[src/rtl/matmul_pkg.sv]
// -----------------------------------------------------------------------------
// matmul_pkg
// Shared declarations for the sequential matrix-multiply core:
//   - state_e          : controller FSM states
//   - MODE_*           : bit positions inside the latched mode word
//   - OP_SEL_*         : operand select encoding (A or B)
//   - clog2()          : elaboration-time ceiling log2 for index widths
// -----------------------------------------------------------------------------
package matmul_pkg;

   typedef enum logic [1:0] {
      ST_IDLE = 2'd0,
      ST_MAC  = 2'd1,
      ST_WB   = 2'd2,
      ST_DONE = 2'd3
   } state_e;

   localparam int MODE_SIGNED_BIT = 0;
   localparam int MODE_ACC_BIT    = 1;
   localparam int MODE_WIDTH      = 2;

   localparam logic OP_SEL_A = 1'b0;
   localparam logic OP_SEL_B = 1'b1;

   function automatic int clog2(input int value);
      int result;
      int v;
      result = 0;
      v      = value - 1;
      while (v > 0) begin
         result = result + 1;
         v      = v >> 1;
      end
      return result;
   endfunction

endpackage

[src/rtl/matmul_seq_core_if.sv]
// -----------------------------------------------------------------------------
// matmul_seq_core_if
// Load / start / read port bundle between the register-file layer (master)
// and matmul_seq_core (slave).
//   start_i, dim_*_i, signed_i, acc_i : job request and its parameters
//   op_we_i, op_sel_i, op_row/col_i, op_data_i : operand element write
//   res_row/col_i -> res_data_o, res_ovf_o      : registered result read
//   busy_o, done_o, err_o                       : status
// -----------------------------------------------------------------------------
interface matmul_seq_core_if #(
   parameter int DATA_WIDTH = 8,
   parameter int IDX_WIDTH  = 2,
   parameter int RES_WIDTH  = 32
);

   logic                  start_i;
   logic [IDX_WIDTH-1:0]  dim_n_i;
   logic [IDX_WIDTH-1:0]  dim_k_i;
   logic [IDX_WIDTH-1:0]  dim_m_i;
   logic                  signed_i;
   logic                  acc_i;
   logic                  op_we_i;
   logic                  op_sel_i;
   logic [IDX_WIDTH-1:0]  op_row_i;
   logic [IDX_WIDTH-1:0]  op_col_i;
   logic [DATA_WIDTH-1:0] op_data_i;
   logic [IDX_WIDTH-1:0]  res_row_i;
   logic [IDX_WIDTH-1:0]  res_col_i;
   logic [RES_WIDTH-1:0]  res_data_o;
   logic                  res_ovf_o;
   logic                  busy_o;
   logic                  done_o;
   logic                  err_o;

   modport master (
      output start_i, dim_n_i, dim_k_i, dim_m_i, signed_i, acc_i,
             op_we_i, op_sel_i, op_row_i, op_col_i, op_data_i,
             res_row_i, res_col_i,
      input  res_data_o, res_ovf_o, busy_o, done_o, err_o
   );

   modport slave (
      input  start_i, dim_n_i, dim_k_i, dim_m_i, signed_i, acc_i,
             op_we_i, op_sel_i, op_row_i, op_col_i, op_data_i,
             res_row_i, res_col_i,
      output res_data_o, res_ovf_o, busy_o, done_o, err_o
   );

endinterface

[src/rtl/matmul_mac.sv]
// -----------------------------------------------------------------------------
// matmul_mac
// Combinational multiply-accumulate step: sum_o = acc_i + a_i * b_i.
//   signed_i : 1 = operands, accumulator and result are two's complement
//   a_i, b_i : operand elements (DATA_WIDTH)
//   acc_i    : running accumulator (RES_WIDTH), ovf_i its sticky flag
//   sum_o    : new accumulator, wrapped modulo 2^RES_WIDTH
//   ovf_o    : ovf_i OR this step left the RES_WIDTH signed/unsigned range
// -----------------------------------------------------------------------------
module matmul_mac
   import matmul_pkg::*;
#(
   parameter int DATA_WIDTH = 8,
   parameter int RES_WIDTH  = 32
) (
   input  logic                  signed_i,
   input  logic [DATA_WIDTH-1:0] a_i,
   input  logic [DATA_WIDTH-1:0] b_i,
   input  logic [RES_WIDTH-1:0]  acc_i,
   input  logic                  ovf_i,
   output logic [RES_WIDTH-1:0]  sum_o,
   output logic                  ovf_o
);

   localparam int PROD_WIDTH = 2 * DATA_WIDTH;
   localparam int EXT_WIDTH  = RES_WIDTH + 1;

   logic [PROD_WIDTH-1:0] prod_s;
   logic [PROD_WIDTH-1:0] prod_u;
   logic [PROD_WIDTH-1:0] prod;
   logic [EXT_WIDTH-1:0]  prod_ext;
   logic [EXT_WIDTH-1:0]  acc_ext;
   logic [EXT_WIDTH-1:0]  sum_ext;
   logic                  range_err;

   // NOTE: every signal in this block is assigned on every path, so no
   // latch can be inferred; keep it that way when adding modes.
   always_comb begin
      // The low 2*DATA_WIDTH bits of a product of pre-extended operands are
      // exact for both signed and unsigned interpretations.
      prod_s = {{DATA_WIDTH{a_i[DATA_WIDTH-1]}}, a_i} *
               {{DATA_WIDTH{b_i[DATA_WIDTH-1]}}, b_i};
      prod_u = {{DATA_WIDTH{1'b0}}, a_i} * {{DATA_WIDTH{1'b0}}, b_i};
      prod   = signed_i ? prod_s : prod_u;

      prod_ext = signed_i ? {{(EXT_WIDTH-PROD_WIDTH){prod[PROD_WIDTH-1]}}, prod}
                          : {{(EXT_WIDTH-PROD_WIDTH){1'b0}}, prod};
      acc_ext  = signed_i ? {acc_i[RES_WIDTH-1], acc_i} : {1'b0, acc_i};
      sum_ext  = acc_ext + prod_ext;

      // One guard bit holds the exact sum: signed overflow shows as the two
      // top bits disagreeing, unsigned overflow as a carry into the guard.
      range_err = signed_i ? (sum_ext[RES_WIDTH] ^ sum_ext[RES_WIDTH-1])
                           : sum_ext[RES_WIDTH];

      sum_o = sum_ext[RES_WIDTH-1:0];
      ovf_o = ovf_i | range_err;
   end

endmodule

[src/rtl/matmul_seq_core.sv]
// -----------------------------------------------------------------------------
// matmul_seq_core
// Sequential C = A*B or C = C + A*B with run-time dimensions up to MAX_DIM,
// one MAC per cycle, per-element sticky overflow flags.
//   clk_i, rst_i : clock (rising edge), asynchronous active-high reset
//   bus (slave)  : operand writes, job start, result reads, status
// Each result element takes K MAC cycles plus one write-back cycle, so a job
// keeps busy_o high for N*M*(K+1) cycles, followed by a one-cycle done_o.
// -----------------------------------------------------------------------------
module matmul_seq_core
   import matmul_pkg::*;
#(
   parameter int DATA_WIDTH = 8,
   parameter int MAX_DIM    = 4,
   parameter int RES_WIDTH  = 32
) (
   input  logic              clk_i,
   input  logic              rst_i,
   matmul_seq_core_if.slave  bus
);

   localparam int IDX_WIDTH = clog2(MAX_DIM);

   typedef logic [IDX_WIDTH-1:0] idx_t;

   state_e                 state_q;
   idx_t                   n_q, k_q, m_q;
   idx_t                   i_q, j_q, kk_q;
   logic [MODE_WIDTH-1:0]  mode_q;
   logic [RES_WIDTH-1:0]   acc_q;
   logic                   ovf_q;
   logic                   busy_q, done_q, err_q;
   logic [RES_WIDTH-1:0]   res_data_q;
   logic                   res_ovf_q;

   logic [DATA_WIDTH-1:0]  a_mem    [MAX_DIM][MAX_DIM];
   logic [DATA_WIDTH-1:0]  b_mem    [MAX_DIM][MAX_DIM];
   logic [RES_WIDTH-1:0]   c_mem    [MAX_DIM][MAX_DIM];
   logic                   flag_mem [MAX_DIM][MAX_DIM];

   logic                   is_busy;
   logic                   op_accept;
   idx_t                   i_next, j_next;
   logic                   last_elem;
   logic [RES_WIDTH-1:0]   mac_sum;
   logic                   mac_ovf;

   assign is_busy   = (state_q == ST_MAC) || (state_q == ST_WB);
   assign op_accept = bus.op_we_i && !is_busy;

   // Row-major walk over the N x M result window.
   always_comb begin
      i_next    = i_q;
      j_next    = j_q + 1'b1;
      if (j_q == m_q) begin
         j_next = '0;
         i_next = i_q + 1'b1;
      end
      last_elem = (i_q == n_q) && (j_q == m_q);
   end

   matmul_mac #(
      .DATA_WIDTH (DATA_WIDTH),
      .RES_WIDTH  (RES_WIDTH)
   ) u_mac (
      .signed_i (mode_q[MODE_SIGNED_BIT]),
      .a_i      (a_mem[i_q][kk_q]),
      .b_i      (b_mem[kk_q][j_q]),
      .acc_i    (acc_q),
      .ovf_i    (ovf_q),
      .sum_o    (mac_sum),
      .ovf_o    (mac_ovf)
   );

   // Operand store. A write in the same cycle as an accepted start lands on
   // that edge, and the first MAC read happens one cycle later.
   always_ff @(posedge clk_i or posedge rst_i) begin
      if (rst_i) begin
         // NOTE: the arrays are cleared on reset because a reset must leave
         // every element reading 0; this keeps them as flops, not RAM.
         for (int r = 0; r < MAX_DIM; r++) begin
            for (int c = 0; c < MAX_DIM; c++) begin
               a_mem[r][c] <= '0;
               b_mem[r][c] <= '0;
            end
         end
      end else if (op_accept) begin
         if (bus.op_sel_i == OP_SEL_B) begin
            b_mem[bus.op_row_i][bus.op_col_i] <= bus.op_data_i;
         end else begin
            a_mem[bus.op_row_i][bus.op_col_i] <= bus.op_data_i;
         end
      end
   end

   // Controller: counters, accumulator, result store and status outputs.
   // NOTE: state is updated with non-blocking assignments so every read in
   // this block sees the pre-edge value, regardless of statement order.
   always_ff @(posedge clk_i or posedge rst_i) begin
      if (rst_i) begin
         state_q <= ST_IDLE;
         n_q     <= '0;
         k_q     <= '0;
         m_q     <= '0;
         i_q     <= '0;
         j_q     <= '0;
         kk_q    <= '0;
         mode_q  <= '0;
         acc_q   <= '0;
         ovf_q   <= 1'b0;
         busy_q  <= 1'b0;
         done_q  <= 1'b0;
         err_q   <= 1'b0;
         for (int r = 0; r < MAX_DIM; r++) begin
            for (int c = 0; c < MAX_DIM; c++) begin
               c_mem[r][c]    <= '0;
               flag_mem[r][c] <= 1'b0;
            end
         end
      end else begin
         done_q <= 1'b0;
         err_q  <= (bus.start_i && (state_q != ST_IDLE)) ||
                   (bus.op_we_i && is_busy);

         case (state_q)
            ST_IDLE: begin
               if (bus.start_i) begin
                  n_q                     <= bus.dim_n_i;
                  k_q                     <= bus.dim_k_i;
                  m_q                     <= bus.dim_m_i;
                  mode_q[MODE_SIGNED_BIT] <= bus.signed_i;
                  mode_q[MODE_ACC_BIT]    <= bus.acc_i;
                  i_q                     <= '0;
                  j_q                     <= '0;
                  kk_q                    <= '0;
                  acc_q                   <= bus.acc_i ? c_mem[0][0] : '0;
                  ovf_q                   <= bus.acc_i & flag_mem[0][0];
                  busy_q                  <= 1'b1;
                  state_q                 <= ST_MAC;
               end
            end

            ST_MAC: begin
               acc_q <= mac_sum;
               ovf_q <= mac_ovf;
               if (kk_q == k_q) begin
                  kk_q    <= '0;
                  state_q <= ST_WB;
               end else begin
                  kk_q <= kk_q + 1'b1;
               end
            end

            ST_WB: begin
               c_mem[i_q][j_q]    <= acc_q;
               flag_mem[i_q][j_q] <= ovf_q;
               if (last_elem) begin
                  busy_q  <= 1'b0;
                  done_q  <= 1'b1;
                  state_q <= ST_DONE;
               end else begin
                  // The next element differs from the one being written, so
                  // its preload reads a stable pre-edge value.
                  i_q     <= i_next;
                  j_q     <= j_next;
                  acc_q   <= mode_q[MODE_ACC_BIT] ? c_mem[i_next][j_next] : '0;
                  ovf_q   <= mode_q[MODE_ACC_BIT] & flag_mem[i_next][j_next];
                  state_q <= ST_MAC;
               end
            end

            ST_DONE: state_q <= ST_IDLE;

            default: state_q <= ST_IDLE;
         endcase
      end
   end

   // Result read port: one cycle of latency, allowed at any time.
   always_ff @(posedge clk_i or posedge rst_i) begin
      if (rst_i) begin
         res_data_q <= '0;
         res_ovf_q  <= 1'b0;
      end else begin
         res_data_q <= c_mem[bus.res_row_i][bus.res_col_i];
         res_ovf_q  <= flag_mem[bus.res_row_i][bus.res_col_i];
      end
   end

   assign bus.res_data_o = res_data_q;
   assign bus.res_ovf_o  = res_ovf_q;
   assign bus.busy_o     = busy_q;
   assign bus.done_o     = done_q;
   assign bus.err_o      = err_q;

endmodule

[src/flat_wrapper.sv]
// flat-port wrapper written by rule: the top's interface ports become plain ports
module matmul_seq_core_flat import matmul_pkg::*;
#(
   parameter int DATA_WIDTH = 8,
   parameter int MAX_DIM    = 4,
   parameter int RES_WIDTH  = 32
)
  (clk_i, rst_i, bus_start_i, bus_dim_n_i, bus_dim_k_i, bus_dim_m_i, bus_signed_i, bus_acc_i, bus_op_we_i, bus_op_sel_i, bus_op_row_i, bus_op_col_i, bus_op_data_i, bus_res_row_i, bus_res_col_i, bus_res_data_o, bus_res_ovf_o, bus_busy_o, bus_done_o, bus_err_o);
  matmul_seq_core_if #(.DATA_WIDTH(DATA_WIDTH), .IDX_WIDTH((2)), .RES_WIDTH(RES_WIDTH)) bus_i ();
  input  logic clk_i;
  input  logic rst_i;
  input wire logic [$bits(bus_i.start_i)-1:0] bus_start_i;
  input wire logic [$bits(bus_i.dim_n_i)-1:0] bus_dim_n_i;
  input wire logic [$bits(bus_i.dim_k_i)-1:0] bus_dim_k_i;
  input wire logic [$bits(bus_i.dim_m_i)-1:0] bus_dim_m_i;
  input wire logic [$bits(bus_i.signed_i)-1:0] bus_signed_i;
  input wire logic [$bits(bus_i.acc_i)-1:0] bus_acc_i;
  input wire logic [$bits(bus_i.op_we_i)-1:0] bus_op_we_i;
  input wire logic [$bits(bus_i.op_sel_i)-1:0] bus_op_sel_i;
  input wire logic [$bits(bus_i.op_row_i)-1:0] bus_op_row_i;
  input wire logic [$bits(bus_i.op_col_i)-1:0] bus_op_col_i;
  input wire logic [$bits(bus_i.op_data_i)-1:0] bus_op_data_i;
  input wire logic [$bits(bus_i.res_row_i)-1:0] bus_res_row_i;
  input wire logic [$bits(bus_i.res_col_i)-1:0] bus_res_col_i;
  output wire logic [$bits(bus_i.res_data_o)-1:0] bus_res_data_o;
  output wire logic [$bits(bus_i.res_ovf_o)-1:0] bus_res_ovf_o;
  output wire logic [$bits(bus_i.busy_o)-1:0] bus_busy_o;
  output wire logic [$bits(bus_i.done_o)-1:0] bus_done_o;
  output wire logic [$bits(bus_i.err_o)-1:0] bus_err_o;
  assign bus_i.start_i = bus_start_i;
  assign bus_i.dim_n_i = bus_dim_n_i;
  assign bus_i.dim_k_i = bus_dim_k_i;
  assign bus_i.dim_m_i = bus_dim_m_i;
  assign bus_i.signed_i = bus_signed_i;
  assign bus_i.acc_i = bus_acc_i;
  assign bus_i.op_we_i = bus_op_we_i;
  assign bus_i.op_sel_i = bus_op_sel_i;
  assign bus_i.op_row_i = bus_op_row_i;
  assign bus_i.op_col_i = bus_op_col_i;
  assign bus_i.op_data_i = bus_op_data_i;
  assign bus_i.res_row_i = bus_res_row_i;
  assign bus_i.res_col_i = bus_res_col_i;
  assign bus_res_data_o = bus_i.res_data_o;
  assign bus_res_ovf_o = bus_i.res_ovf_o;
  assign bus_busy_o = bus_i.busy_o;
  assign bus_done_o = bus_i.done_o;
  assign bus_err_o = bus_i.err_o;
  matmul_seq_core #(.DATA_WIDTH(DATA_WIDTH), .MAX_DIM(MAX_DIM), .RES_WIDTH(RES_WIDTH)) u_core (.clk_i(clk_i), .rst_i(rst_i), .bus(bus_i));
endmodule
[config.mk]
export PLATFORM = asap7
export DESIGN_NAME = matmul_seq_core_flat
export DESIGN_NICKNAME = d
export VERILOG_FILES = /design/src/rtl/matmul_pkg.sv /design/src/rtl/matmul_seq_core_if.sv /design/src/rtl/matmul_mac.sv /design/src/rtl/matmul_seq_core.sv /design/src/flat_wrapper.sv
export SDC_FILE = /design/constraint.sdc
export NUM_CORES = 2
export LEC_CHECK = 0
export ABC_AREA = 1
export BUFFER_PORTS_ARGS = -buffer_cell BUFx2_ASAP7_75t_R
export CAP_MARGIN = 5
export CORE_UTILIZATION = 45
export CORNER = BC
export CTS_CLUSTER_SIZE = 8
export DETAILED_ROUTE_END_ITERATION = 16
export PLACE_DENSITY = 0.66
export REMOVE_ABC_BUFFERS = 1
export SETUP_SLACK_MARGIN = 30.0
export SLEW_MARGIN = 20
export SYNTH_ARGS = -nofsm -noshare
export SYNTH_HDL_FRONTEND = slang
export SYNTH_SLANG_ARGS = --single-unit
[constraint.sdc]
# times in ps, capacitances in fF
create_clock -name clk_i -period 4120 [get_ports clk_i]
set_input_delay 412 -clock clk_i [delete_from_list [all_inputs] [get_ports clk_i]]
set_output_delay 412 -clock clk_i [all_outputs]
set_load 3 [all_outputs]
[asap7_excerpts/config.mk]
# Excerpt of asap7/config.mk
# The design's config.mk overrides what is set with ?=.
export DONT_USE_CELLS          = *x1p*_ASAP7* *xp*_ASAP7*
export DONT_USE_CELLS          += SDF* ICG*
export IO_PLACER_H             ?= M4
export IO_PLACER_V             ?= M5
export MIN_ROUTING_LAYER       ?= M2
export MIN_CLK_ROUTING_LAYER   ?= M4
export MAX_ROUTING_LAYER       ?= M7
[asap7_excerpts/tech.lef]
# Excerpt of asap7/lef/asap7_tech_1x_201209.lef
LAYER M1
  TYPE ROUTING ;
  DIRECTION VERTICAL ;
  PITCH 0.036 ;
  WIDTH 0.018 ;
END M1
LAYER M2
  TYPE ROUTING ;
  DIRECTION HORIZONTAL ;
  WIDTH 0.018 ;
  PITCH 0.045 0.036 ;
END M2
LAYER M3
  TYPE ROUTING ;
  DIRECTION VERTICAL ;
  PITCH 0.036 ;
  WIDTH 0.018 ;
END M3
LAYER M4
  TYPE ROUTING ;
  DIRECTION HORIZONTAL ;
  PITCH 0.048 ;
  WIDTH 0.024 ;
END M4
LAYER M5
  TYPE ROUTING ;
  DIRECTION VERTICAL ;
  PITCH 0.048 ;
  WIDTH 0.024 ;
END M5
LAYER M6
  TYPE ROUTING ;
  DIRECTION HORIZONTAL ;
  PITCH 0.064 ;
  WIDTH 0.032 ;
END M6
LAYER M7
  TYPE ROUTING ;
  DIRECTION VERTICAL ;
  PITCH 0.064 ;
  WIDTH 0.032 ;
  TYPE ROUTING ;
  DIRECTION VERTICAL ;
END M7
# Excerpt of asap7/lef/asap7sc7p5t_28_R_1x_220121a.lef
SITE asap7sc7p5t
  CLASS CORE ;
  SIZE 0.054 BY 0.270 ;
END asap7sc7p5t
[asap7_excerpts/setRC.tcl]
# Excerpt of asap7/setRC.tcl
# kohm/um and fF/um, for estimates until the routed wires are extracted.
set_layer_rc -layer M2 -resistance 4.62311E-02 -capacitance 1.84542E-01
set_layer_rc -layer M3 -resistance 3.63251E-02 -capacitance 1.53955E-01
set_layer_rc -layer M4 -resistance 2.03083E-02 -capacitance 1.89434E-01
set_layer_rc -layer M5 -resistance 1.93005E-02 -capacitance 1.71593E-01
set_layer_rc -layer M6 -resistance 1.18619E-02 -capacitance 1.76146E-01
set_layer_rc -layer M7 -resistance 1.25311E-02 -capacitance 1.47030E-01
set_wire_rc -signal -resistance 3.23151E-02 -capacitance 1.73323E-01
set_wire_rc -clock -resistance 5.13971E-02 -capacitance 1.44549E-01
[asap7_excerpts/cells.lib]
/* Parts of the Liberty data used for synthesis and timing (excerpt, values as in the source).
   Cells: for some kinds of gate, the type with the most total area after synthesis. It also covers
   part of the worst setup path after layout. Delay tables are given for some arcs of that path, cut
   to the rows and columns near its slews and loads. Where several tables fit an arc's edges, the
   slowest sets its delay; tables that set no delay on this path are left out. Units and nominal
   conditions, the same in each file, are given once. Other cells, attributes and tables are
   omitted. */
/* asap7/lib/NLDM/asap7sc7p5t_AO_RVT_FF_nldm_211120.lib.gz */
library (asap7sc7p5t_AO_RVT_FF_nldm_211120) {
  delay_model : table_lookup;
  capacitive_load_unit (1,ff);
  leakage_power_unit : "1pW";
  time_unit : "1ps";
  voltage_unit : "1V";
  nom_temperature : 0;
  nom_voltage : 0.77;
  operating_conditions (PVT_0P77V_0C) {
    process : 1;
    temperature : 0;
    voltage : 0.77;
  }
  lu_table_template (delay_template_7x7_x1) {
    variable_1 : input_net_transition;
    variable_2 : total_output_net_capacitance;
  }
  cell (AO21x1_ASAP7_75t_R) {
    area : 0.08748;
    leakage_power () {
      value : 82.0151;
    }
    pin (Y) {
      direction : output;
      function : "(A1 * A2) + (B)";
      max_capacitance : 46.08;
    }
    pin (A1) {
      direction : input;
      capacitance : 0.620008;
    }
    pin (A2) {
      direction : input;
      capacitance : 0.634173;
    }
    pin (B) {
      direction : input;
      capacitance : 0.634463;
    }
  }
  cell (AOI21x1_ASAP7_75t_R) {
    area : 0.11664;
    pin (Y) {
      direction : output;
      function : "(!A1 * !B) + (!A2 * !B)";
      max_capacitance : 23.04;
      timing () {
        related_pin : "A1";
        timing_sense : negative_unate;
        timing_type : combinational;
        cell_fall (delay_template_7x7_x1) {
          index_1 ("10, 20, 40, 80");
          index_2 ("2.88, 5.76");
          values ( \
            "12.1756, 17.986", \
            "15.1407, 21.0177", \
            "19.315, 26.7816", \
            "24.4104, 34.1951" \
          );
        }
      }
    }
    pin (A1) {
      direction : input;
      capacitance : 1.23979;
    }
    pin (A2) {
      direction : input;
      capacitance : 1.08977;
    }
    pin (B) {
      direction : input;
      capacitance : 1.24162;
    }
  }
}
/* asap7/lib/NLDM/asap7sc7p5t_OA_RVT_FF_nldm_211120.lib.gz */
library (asap7sc7p5t_OA_RVT_FF_nldm_211120) {
  lu_table_template (delay_template_7x7_x1) {
    variable_1 : input_net_transition;
    variable_2 : total_output_net_capacitance;
  }
  cell (OA21x2_ASAP7_75t_R) {
    area : 0.10206;
    leakage_power () {
      value : 118.393;
    }
    pin (Y) {
      direction : output;
      function : "(A1 * B) + (A2 * B)";
      max_capacitance : 92.16;
    }
    pin (A1) {
      direction : input;
      capacitance : 0.618357;
    }
    pin (A2) {
      direction : input;
      capacitance : 0.64849;
    }
    pin (B) {
      direction : input;
      capacitance : 0.636321;
    }
  }
  cell (OAI21x1_ASAP7_75t_R) {
    area : 0.11664;
    pin (Y) {
      direction : output;
      function : "(!A1 * !A2) + (!B)";
      max_capacitance : 46.08;
      timing () {
        related_pin : "B";
        timing_sense : negative_unate;
        timing_type : combinational;
        when : "(!A1 * A2)";
        cell_fall (delay_template_7x7_x1) {
          index_1 ("10, 20, 40");
          index_2 ("2.88, 5.76, 11.52");
          values ( \
            "12.2977, 18.1639, 29.6751", \
            "15.2334, 21.1872, 32.652", \
            "19.3571, 26.8192, 38.8282" \
          );
        }
      }
    }
    pin (A1) {
      direction : input;
      capacitance : 1.23921;
    }
    pin (A2) {
      direction : input;
      capacitance : 1.07892;
    }
    pin (B) {
      direction : input;
      capacitance : 1.37889;
    }
  }
}
/* asap7/lib/NLDM/asap7sc7p5t_SIMPLE_RVT_FF_nldm_211120.lib.gz */
library (asap7sc7p5t_SIMPLE_RVT_FF_nldm_250407) {
  lu_table_template (delay_template_7x7) {
    variable_1 : input_net_transition;
    variable_2 : total_output_net_capacitance;
  }
  cell (NAND2x1_ASAP7_75t_R) {
    area : 0.08748;
    cell_leakage_power : 73.0228;
    leakage_power () {
      value : 73.0228;
    }
    pin (Y) {
      direction : output;
      function : "(!A) + (!B)";
      max_capacitance : 46.08;
    }
    pin (A) {
      direction : input;
      capacitance : 1.07898;
    }
    pin (B) {
      direction : input;
      capacitance : 1.08055;
    }
  }
  cell (NOR2x2_ASAP7_75t_R) {
    area : 0.1458;
    pin (Y) {
      direction : output;
      function : "(!A * !B)";
      max_capacitance : 92.16;
      timing () {
        related_pin : "B";
        timing_sense : negative_unate;
        timing_type : combinational;
        cell_rise (delay_template_7x7) {
          index_1 ("40, 80, 160");
          index_2 ("5.76, 11.52, 23.04");
          values ( \
            "21.14, 30.3126, 45.4381", \
            "27.2185, 39.2934, 57.8292", \
            "35.1373, 51.0353, 75.4672" \
          );
        }
      }
    }
    pin (A) {
      direction : input;
      capacitance : 2.10831;
    }
    pin (B) {
      direction : input;
      capacitance : 2.22658;
    }
  }
  cell (XOR2x2_ASAP7_75t_R) {
    area : 0.16038;
    pin (Y) {
      direction : output;
      function : "(A * !B) + (!A * B)";
      max_capacitance : 92.16;
      timing () {
        related_pin : "A";
        timing_sense : non_unate;
        timing_type : combinational;
        cell_rise (delay_template_7x7) {
          index_1 ("5, 10, 20, 40");
          index_2 ("1.44, 2.88");
          values ( \
            "23.4709, 26.0977", \
            "24.9618, 27.5928", \
            "27.5547, 30.1879", \
            "31.3886, 34.001" \
          );
        }
      }
    }
    pin (A) {
      direction : input;
      capacitance : 0.995826;
    }
    pin (B) {
      direction : input;
      capacitance : 1.08174;
    }
  }
}
/* asap7/lib/NLDM/asap7sc7p5t_SEQ_RVT_FF_nldm_220123.lib */
library (asap7sc7p5t_SEQ_RVT_FF_nldm_220123) {
  cell (DFFASRHQNx1_ASAP7_75t_R) {
    area : 0.37908;
    leakage_power () {
      value : 190.671;
    }
    pin (QN) {
      direction : output;
      function : "IQN";
      max_capacitance : 46.08;
    }
    pin (CLK) {
      direction : input;
      capacitance : 0.503152;
    }
    pin (D) {
      direction : input;
      capacitance : 0.623429;
    }
    pin (RESETN) {
      direction : input;
      capacitance : 0.802909;
    }
    pin (SETN) {
      direction : input;
      capacitance : 1.16446;
    }
    ff (IQN,IQNN) {
      clear : "!SETN";
      clocked_on : "CLK";
      next_state : "!D";
      preset : "!RESETN";
    }
  }
}
# Cells and area after synthesis, for the excerpt's cell types
# cell_type count area_um2
set synth_cell_usage {}
lappend synth_cell_usage {DFFASRHQNx1 869 329.421}
lappend synth_cell_usage {AO21x1 1474 128.946}
lappend synth_cell_usage {NAND2x1 856 74.883}
lappend synth_cell_usage {OA21x2 728 74.300}
lappend synth_cell_usage {OAI21x1 189 22.045}
lappend synth_cell_usage {AOI21x1 151 17.613}
lappend synth_cell_usage {XOR2x2 93 14.915}
lappend synth_cell_usage {NOR2x2 21 3.062}
lappend synth_cell_usage {{other types (36)} 2069 175.252}
lappend synth_cell_usage {total 6450 840.435}

# Slew, load and delay along the final worst setup path
# Extracted parasitics: loads include the wires, and delays are computed at the effective capacitance, not at the whole load.
dict set report layout_path_start {
  kind {register -> register}
  launch_clock_arrival_ps 83.6
}
# cell_type arc edges input_wire_delay_ps in_slew_ps load_fF cell_delay_ps t_out_ps
set layout_path_arcs {}
lappend layout_path_arcs {DFFASRHQNx1 CLK->QN rise->rise 0.0 9.1 27.56 113.7 197.3}
lappend layout_path_arcs {NOR2x2 B->Y rise->fall 5.3 179.8 37.92 93.2 295.9}
lappend layout_path_arcs {INVx2 A->Y fall->rise 2.5 144.3 10.93 50.2 348.5}
lappend layout_path_arcs {OAI22x1 A1->Y rise->fall 0.9 67.5 1.12 18.2 367.6}
lappend layout_path_arcs {OAI21x1 A2->Y fall->rise 0.0 26.9 1.99 15.4 383.1}
lappend layout_path_arcs {AOI21x1 A1->Y rise->fall 0.3 26.7 5.57 21.8 405.2}
lappend layout_path_arcs {NOR2x2 B->Y fall->rise 1.7 52.1 8.53 27.1 434.0}
lappend layout_path_arcs {INVx1 A->Y rise->fall 1.8 40.2 3.84 21.4 457.2}
lappend layout_path_arcs {NAND2x1 B->Y fall->rise 0.2 28.5 4.52 24.2 481.6}
lappend layout_path_arcs {FAx1 B->SN rise->fall 0.3 38.9 2.42 57.4 539.3}
lappend layout_path_arcs {XOR2x2 B->Y fall->rise 0.1 51.9 1.01 33.9 573.3}
lappend layout_path_arcs {XOR2x2 A->Y rise->rise 0.1 8.3 1.68 24.9 598.2}
lappend layout_path_arcs {{[... 15 more ...]} -- -- -- -- -- -- --}
lappend layout_path_arcs {AOI21x1 A2->Y rise->fall 0.1 13.7 1.40 8.9 893.2}
lappend layout_path_arcs {AOI21x1 B->Y fall->rise 0.2 29.2 5.37 26.8 920.2}
lappend layout_path_arcs {XOR2x2 A->Y rise->rise 0.7 39.8 2.22 32.7 953.6}
lappend layout_path_arcs {INVx1 A->Y rise->fall 0.1 11.9 3.64 13.6 967.3}
lappend layout_path_arcs {OAI21x1 A2->Y fall->rise 0.3 20.9 2.84 16.8 984.4}
lappend layout_path_arcs {OAI21x1 B->Y rise->fall 0.2 24.3 4.78 20.0 1004.6}
lappend layout_path_arcs {OAI21x1 A2->Y fall->rise 0.6 29.0 2.66 17.8 1023.0}
lappend layout_path_arcs {AOI21x1 A2->Y rise->fall 0.2 23.8 3.84 15.7 1038.8}
lappend layout_path_arcs {OAI21x1 A2->Y fall->rise 0.6 23.8 1.89 14.6 1054.0}
lappend layout_path_arcs {OAI21x1 A2->Y rise->fall 0.2 18.9 0.70 8.1 1062.4}
lappend layout_path_arcs {AO21x1 B->Y fall->fall 0.1 22.4 1.19 20.0 1082.4}
lappend layout_path_arcs {AOI21x1 A2->Y fall->rise 0.1 9.6 0.70 8.6 1091.1}
dict set report layout_path_end {
  arrival_ps 1091.1
  required_time_ps 4183.3
  setup_slack_ps 3092.2
}

==> impl_metrics.json <==
{
  "status": "complete, but fails checks",
  "violations": "slew limit",
  "top_layer": "M6",
  "synth.distinct_cells": 44,
  "synth_compound_area_share_pct": 31.9,
  "nets": 7158,
  "slew_violations": 77,
  "ioPinCount": 65,
  "grt_pass1_wl_um": 32700,
  "m3WireLength_um": 11300,
  "fillers": 9459,
  "r2r_slack_ps": 3092,
  "ys.flop_type": "DFFASRHQNx1",
  "clock_path_buffers": 3,
  "postCtsSetupBuffers": 0,
  "route.detailed.drc": 0,
  "setup_viol": 0,
  "hold_violations": 0,
  "synthesis.instances": 6450,
  "clk_latency_ps": 86,
  "synth_comb_area_leader": "compound AO/OA/AOI/OAI gates",
  "cts_root_buf": "BUFx16f",
  "r2r_start": "u_core.i_q[0]",
  "hold_class": "reg -> reg",
  "cp-end-kind": "flip-flop",
  "post_cts_resize_count": 0,
  "htreeDepth": 3,
  "synth-seq-cells": 869,
  "whs_path_depth": 1,
  "regArea_um2": 329,
  "critPathBufInv": 4,
  "die_h_um": 45.2,
  "crit_top_cell": "OAI21x1",
  "dr.pass1.iters": 4,
  "wl_m2_um": 7880,
  "reg2regPathDepth": 38,
  "ys_seq_area_share_pct": 39.2,
  "finClkSkew_ps": 12.9,
  "syn_area_um2": 840,
  "crit_arrival_ps": 1091,
  "async_reset_ff_share_pct": 100,
  "crit_cells": 38,
  "cp_max_fo": 29,
  "io_buffers": 64,
  "synth.avg_cell_area_um2": 0.130,
  "clock.fmax_ghz": 0.973,
  "syn2layout_area_growth_pct": 9.41,
  "num_antenna_cells": 0,
  "finalCritPeriodShare_pct": 24.9,
  "clkTransAtPathRegs_ps": 9,
  "fin_crit_ps": 1028,
  "rows": 159,
  "via_per_inst": 8.40,
  "yosys_warnings": 1,
  "reg2reg_to": "u_core.acc_q[26]",
  "gr-total-overflow": 0,
  "fp.dieW_um": 45.2,
  "startpoint_type": "flip-flop",
  "synthSimpleGateAreaFrac_pct": 17.7,
  "grt_max_degree": 137,
  "whs_endpoint": "u_core.acc_q[8]",
  "min_from": "u_core.acc_q[8]",
  "grt_usage_pct": 12.7,
  "drt-initial-drc-count": 1293,
  "crit_family": "compound AO/OA/AOI/OAI gates",
  "worstMarginPinSlew_ps": 468,
  "drive_gt1_share_pct": 19.9,
  "holdBufCountCts": 0,
  "cts_tree": "built",
  "cts_inserted_buffers": 118,
  "start_util_pct": 45.4,
  "dieArea_mm2": 0.00204,
  "multi_input_area_um2": 450,
  "path_class": "reg -> reg",
  "drt-total-wl_um": 22200,
  "slowest_stage": "DFFASRHQNx1",
  "grt_pass1_vias": 54300,
  "synthAdderAreaFrac_pct": 1.73,
  "rsz0062_at_grt": "no",
  "slew_headroom_pct": -46.2,
  "via_count": 62800,
  "avgRoutedWirePerCell_um": 2.97,
  "clock-sinks": 869,
  "max_stage_delay_ps": 114,
  "dpl.hpwl_um": 12800,
  "finalSetupTns_ps": 0,
  "wl_m4_um": 2710,
  "gp_congestion": 0.588,
  "synthXorXnorAreaFrac_pct": 2.16,
  "core-area_mm2": 0.00185,
  "required_ps": 4183,
  "cap_violations": 0,
  "ant_nets": 0
}
[stage by stage]
step | hold WS [ps] | util [%] | instances | cell area [um^2] | setup slack (ps)
global placement | 39.3 | 46.6 | 7341 | 863 | 3112
detailed placement | 40.1 | 46.6 | 7343 | 864 | 3105
floorplan | 38.3 | - | 6819 | 840 | 2027
finish | 40.7 | 49.6 | 7477 | 920 | 3092
global route | 42.7 | 49.6 | 7477 | 920 | 3055
CTS | 40.5 | 49.5 | 7469 | 917 | 3093
[cell usage in the layout, fill, tap and decap left out, drive strengths merged, types with 18 or more instances in the layout]
cell type,count
AOI21,151
AO21,1474
OAI21,189
FA,56
INV,525
BUF,254
OAI22,44
NOR2,472
AND3,100
OA21,728
NAND2,866
OA211,38
DFFASRHQN,869
TIEHI,869
MAJ,24
AND2,164
AOI22,45
XOR2,95
NAND3,24
XNOR2,18
[cell usage after synthesis, types with 7 or more instances]
cell type	count	area, um^2
AO32x1	7	0.816
NAND2x2	10	1.46
AOI211x1	14	2.45
NAND3x1	24	3.85
OA211x2	38	4.43
NAND2x1	856	74.9
OAI22x1	44	6.42
FAx1	56	11.4
INVx2	18	1.05
AO21x1	1474	129
AOI22x1	45	6.56
BUFx6f	15	2.19
XNOR2x2	18	2.89
XOR2x2	93	14.9
DFFASRHQNx1	869	329
AOI21x1	151	17.6
AND3x1	98	8.57
BUFx2	454	33.1
NOR2x2	21	3.06
OAI21x1	189	22.0
OA21x2	728	74.3
BUFx4f	10	1.17
NOR2x1	451	39.5
AO221x1	13	1.90
NOR3x1	7	1.12
BUFx3	16	1.40
AO22x1	15	1.97
INVx1	499	21.8
AND2x2	162	14.2
MAJx2	24	3.15
[kinds of logic after synthesis]
family	Yosys count
AO/OA/AOI/OAI	2720
XOR/XNOR	113
adder cells (fa/ha/maj)	80
buffers and inverters	1021
flip-flops	869
other	1
AND/OR/NAND/NOR	1646
[worst max-delay path by stage]
| stage | start | endpoint | slack [ps] |
|---|---|---|---|
| floorplan | rst_i | u_core.a_mem[0] | 2027 |
| global placement | u_core.i_q[0] | u_core.ovf_q | 3112 |
| detailed placement | u_core.i_q[0] | u_core.acc_q[28] | 3105 |
| CTS | u_core.i_q[0] | u_core.ovf_q | 3093 |
| global route | u_core.i_q[0] | u_core.acc_q[26] | 3055 |
| finish | u_core.i_q[0] | u_core.acc_q[26] | 3092 |
[area by class of cell]
cell class,instances,share of cell area (%)
Clock buffer,120,5.57
Tap cell,398,1.26
Clock inverter,6,0.197
Multi-Input combinational cell,4559,48.9
Timing Repair Buffer,134,1.52
Inverter,522,2.55
Tie cell,869,4.13
Sequential cell,869,35.8
[sequential cells by signal, summed over array words and instances (netlist names)]
register and cells:
u_core.flag_mem 16, u_core.b_mem 128, u_core.kk_q 2, u_core.c_mem 512
u_core.a_mem 128, u_core.bus.done_o 1, u_core.i_q 2, u_core.ovf_q 1
u_core.acc_q 32, u_core.m_q 2, u_core.bus.err_o 1, u_core.j_q 2
u_core.bus.busy_o 1, u_core.mode_q 2, u_core.bus.res_ovf_o 1, u_core.k_q 2
u_core.n_q 2, u_core.bus.res_data_o 32, u_core.state_q 2
[routing by layer]
layer / global-route usage, % / vias up
M5: 1.70 / 4
M7: 0 / -
M2: 30.8 / 36000
M4: 2.46 / 317
M3: 27.0 / 4771
M1: - / 21700
M6: 0 / 0
Power is not shown: default switching activity piles up to over one toggle a cycle in this logic, so the estimate is an artifact.
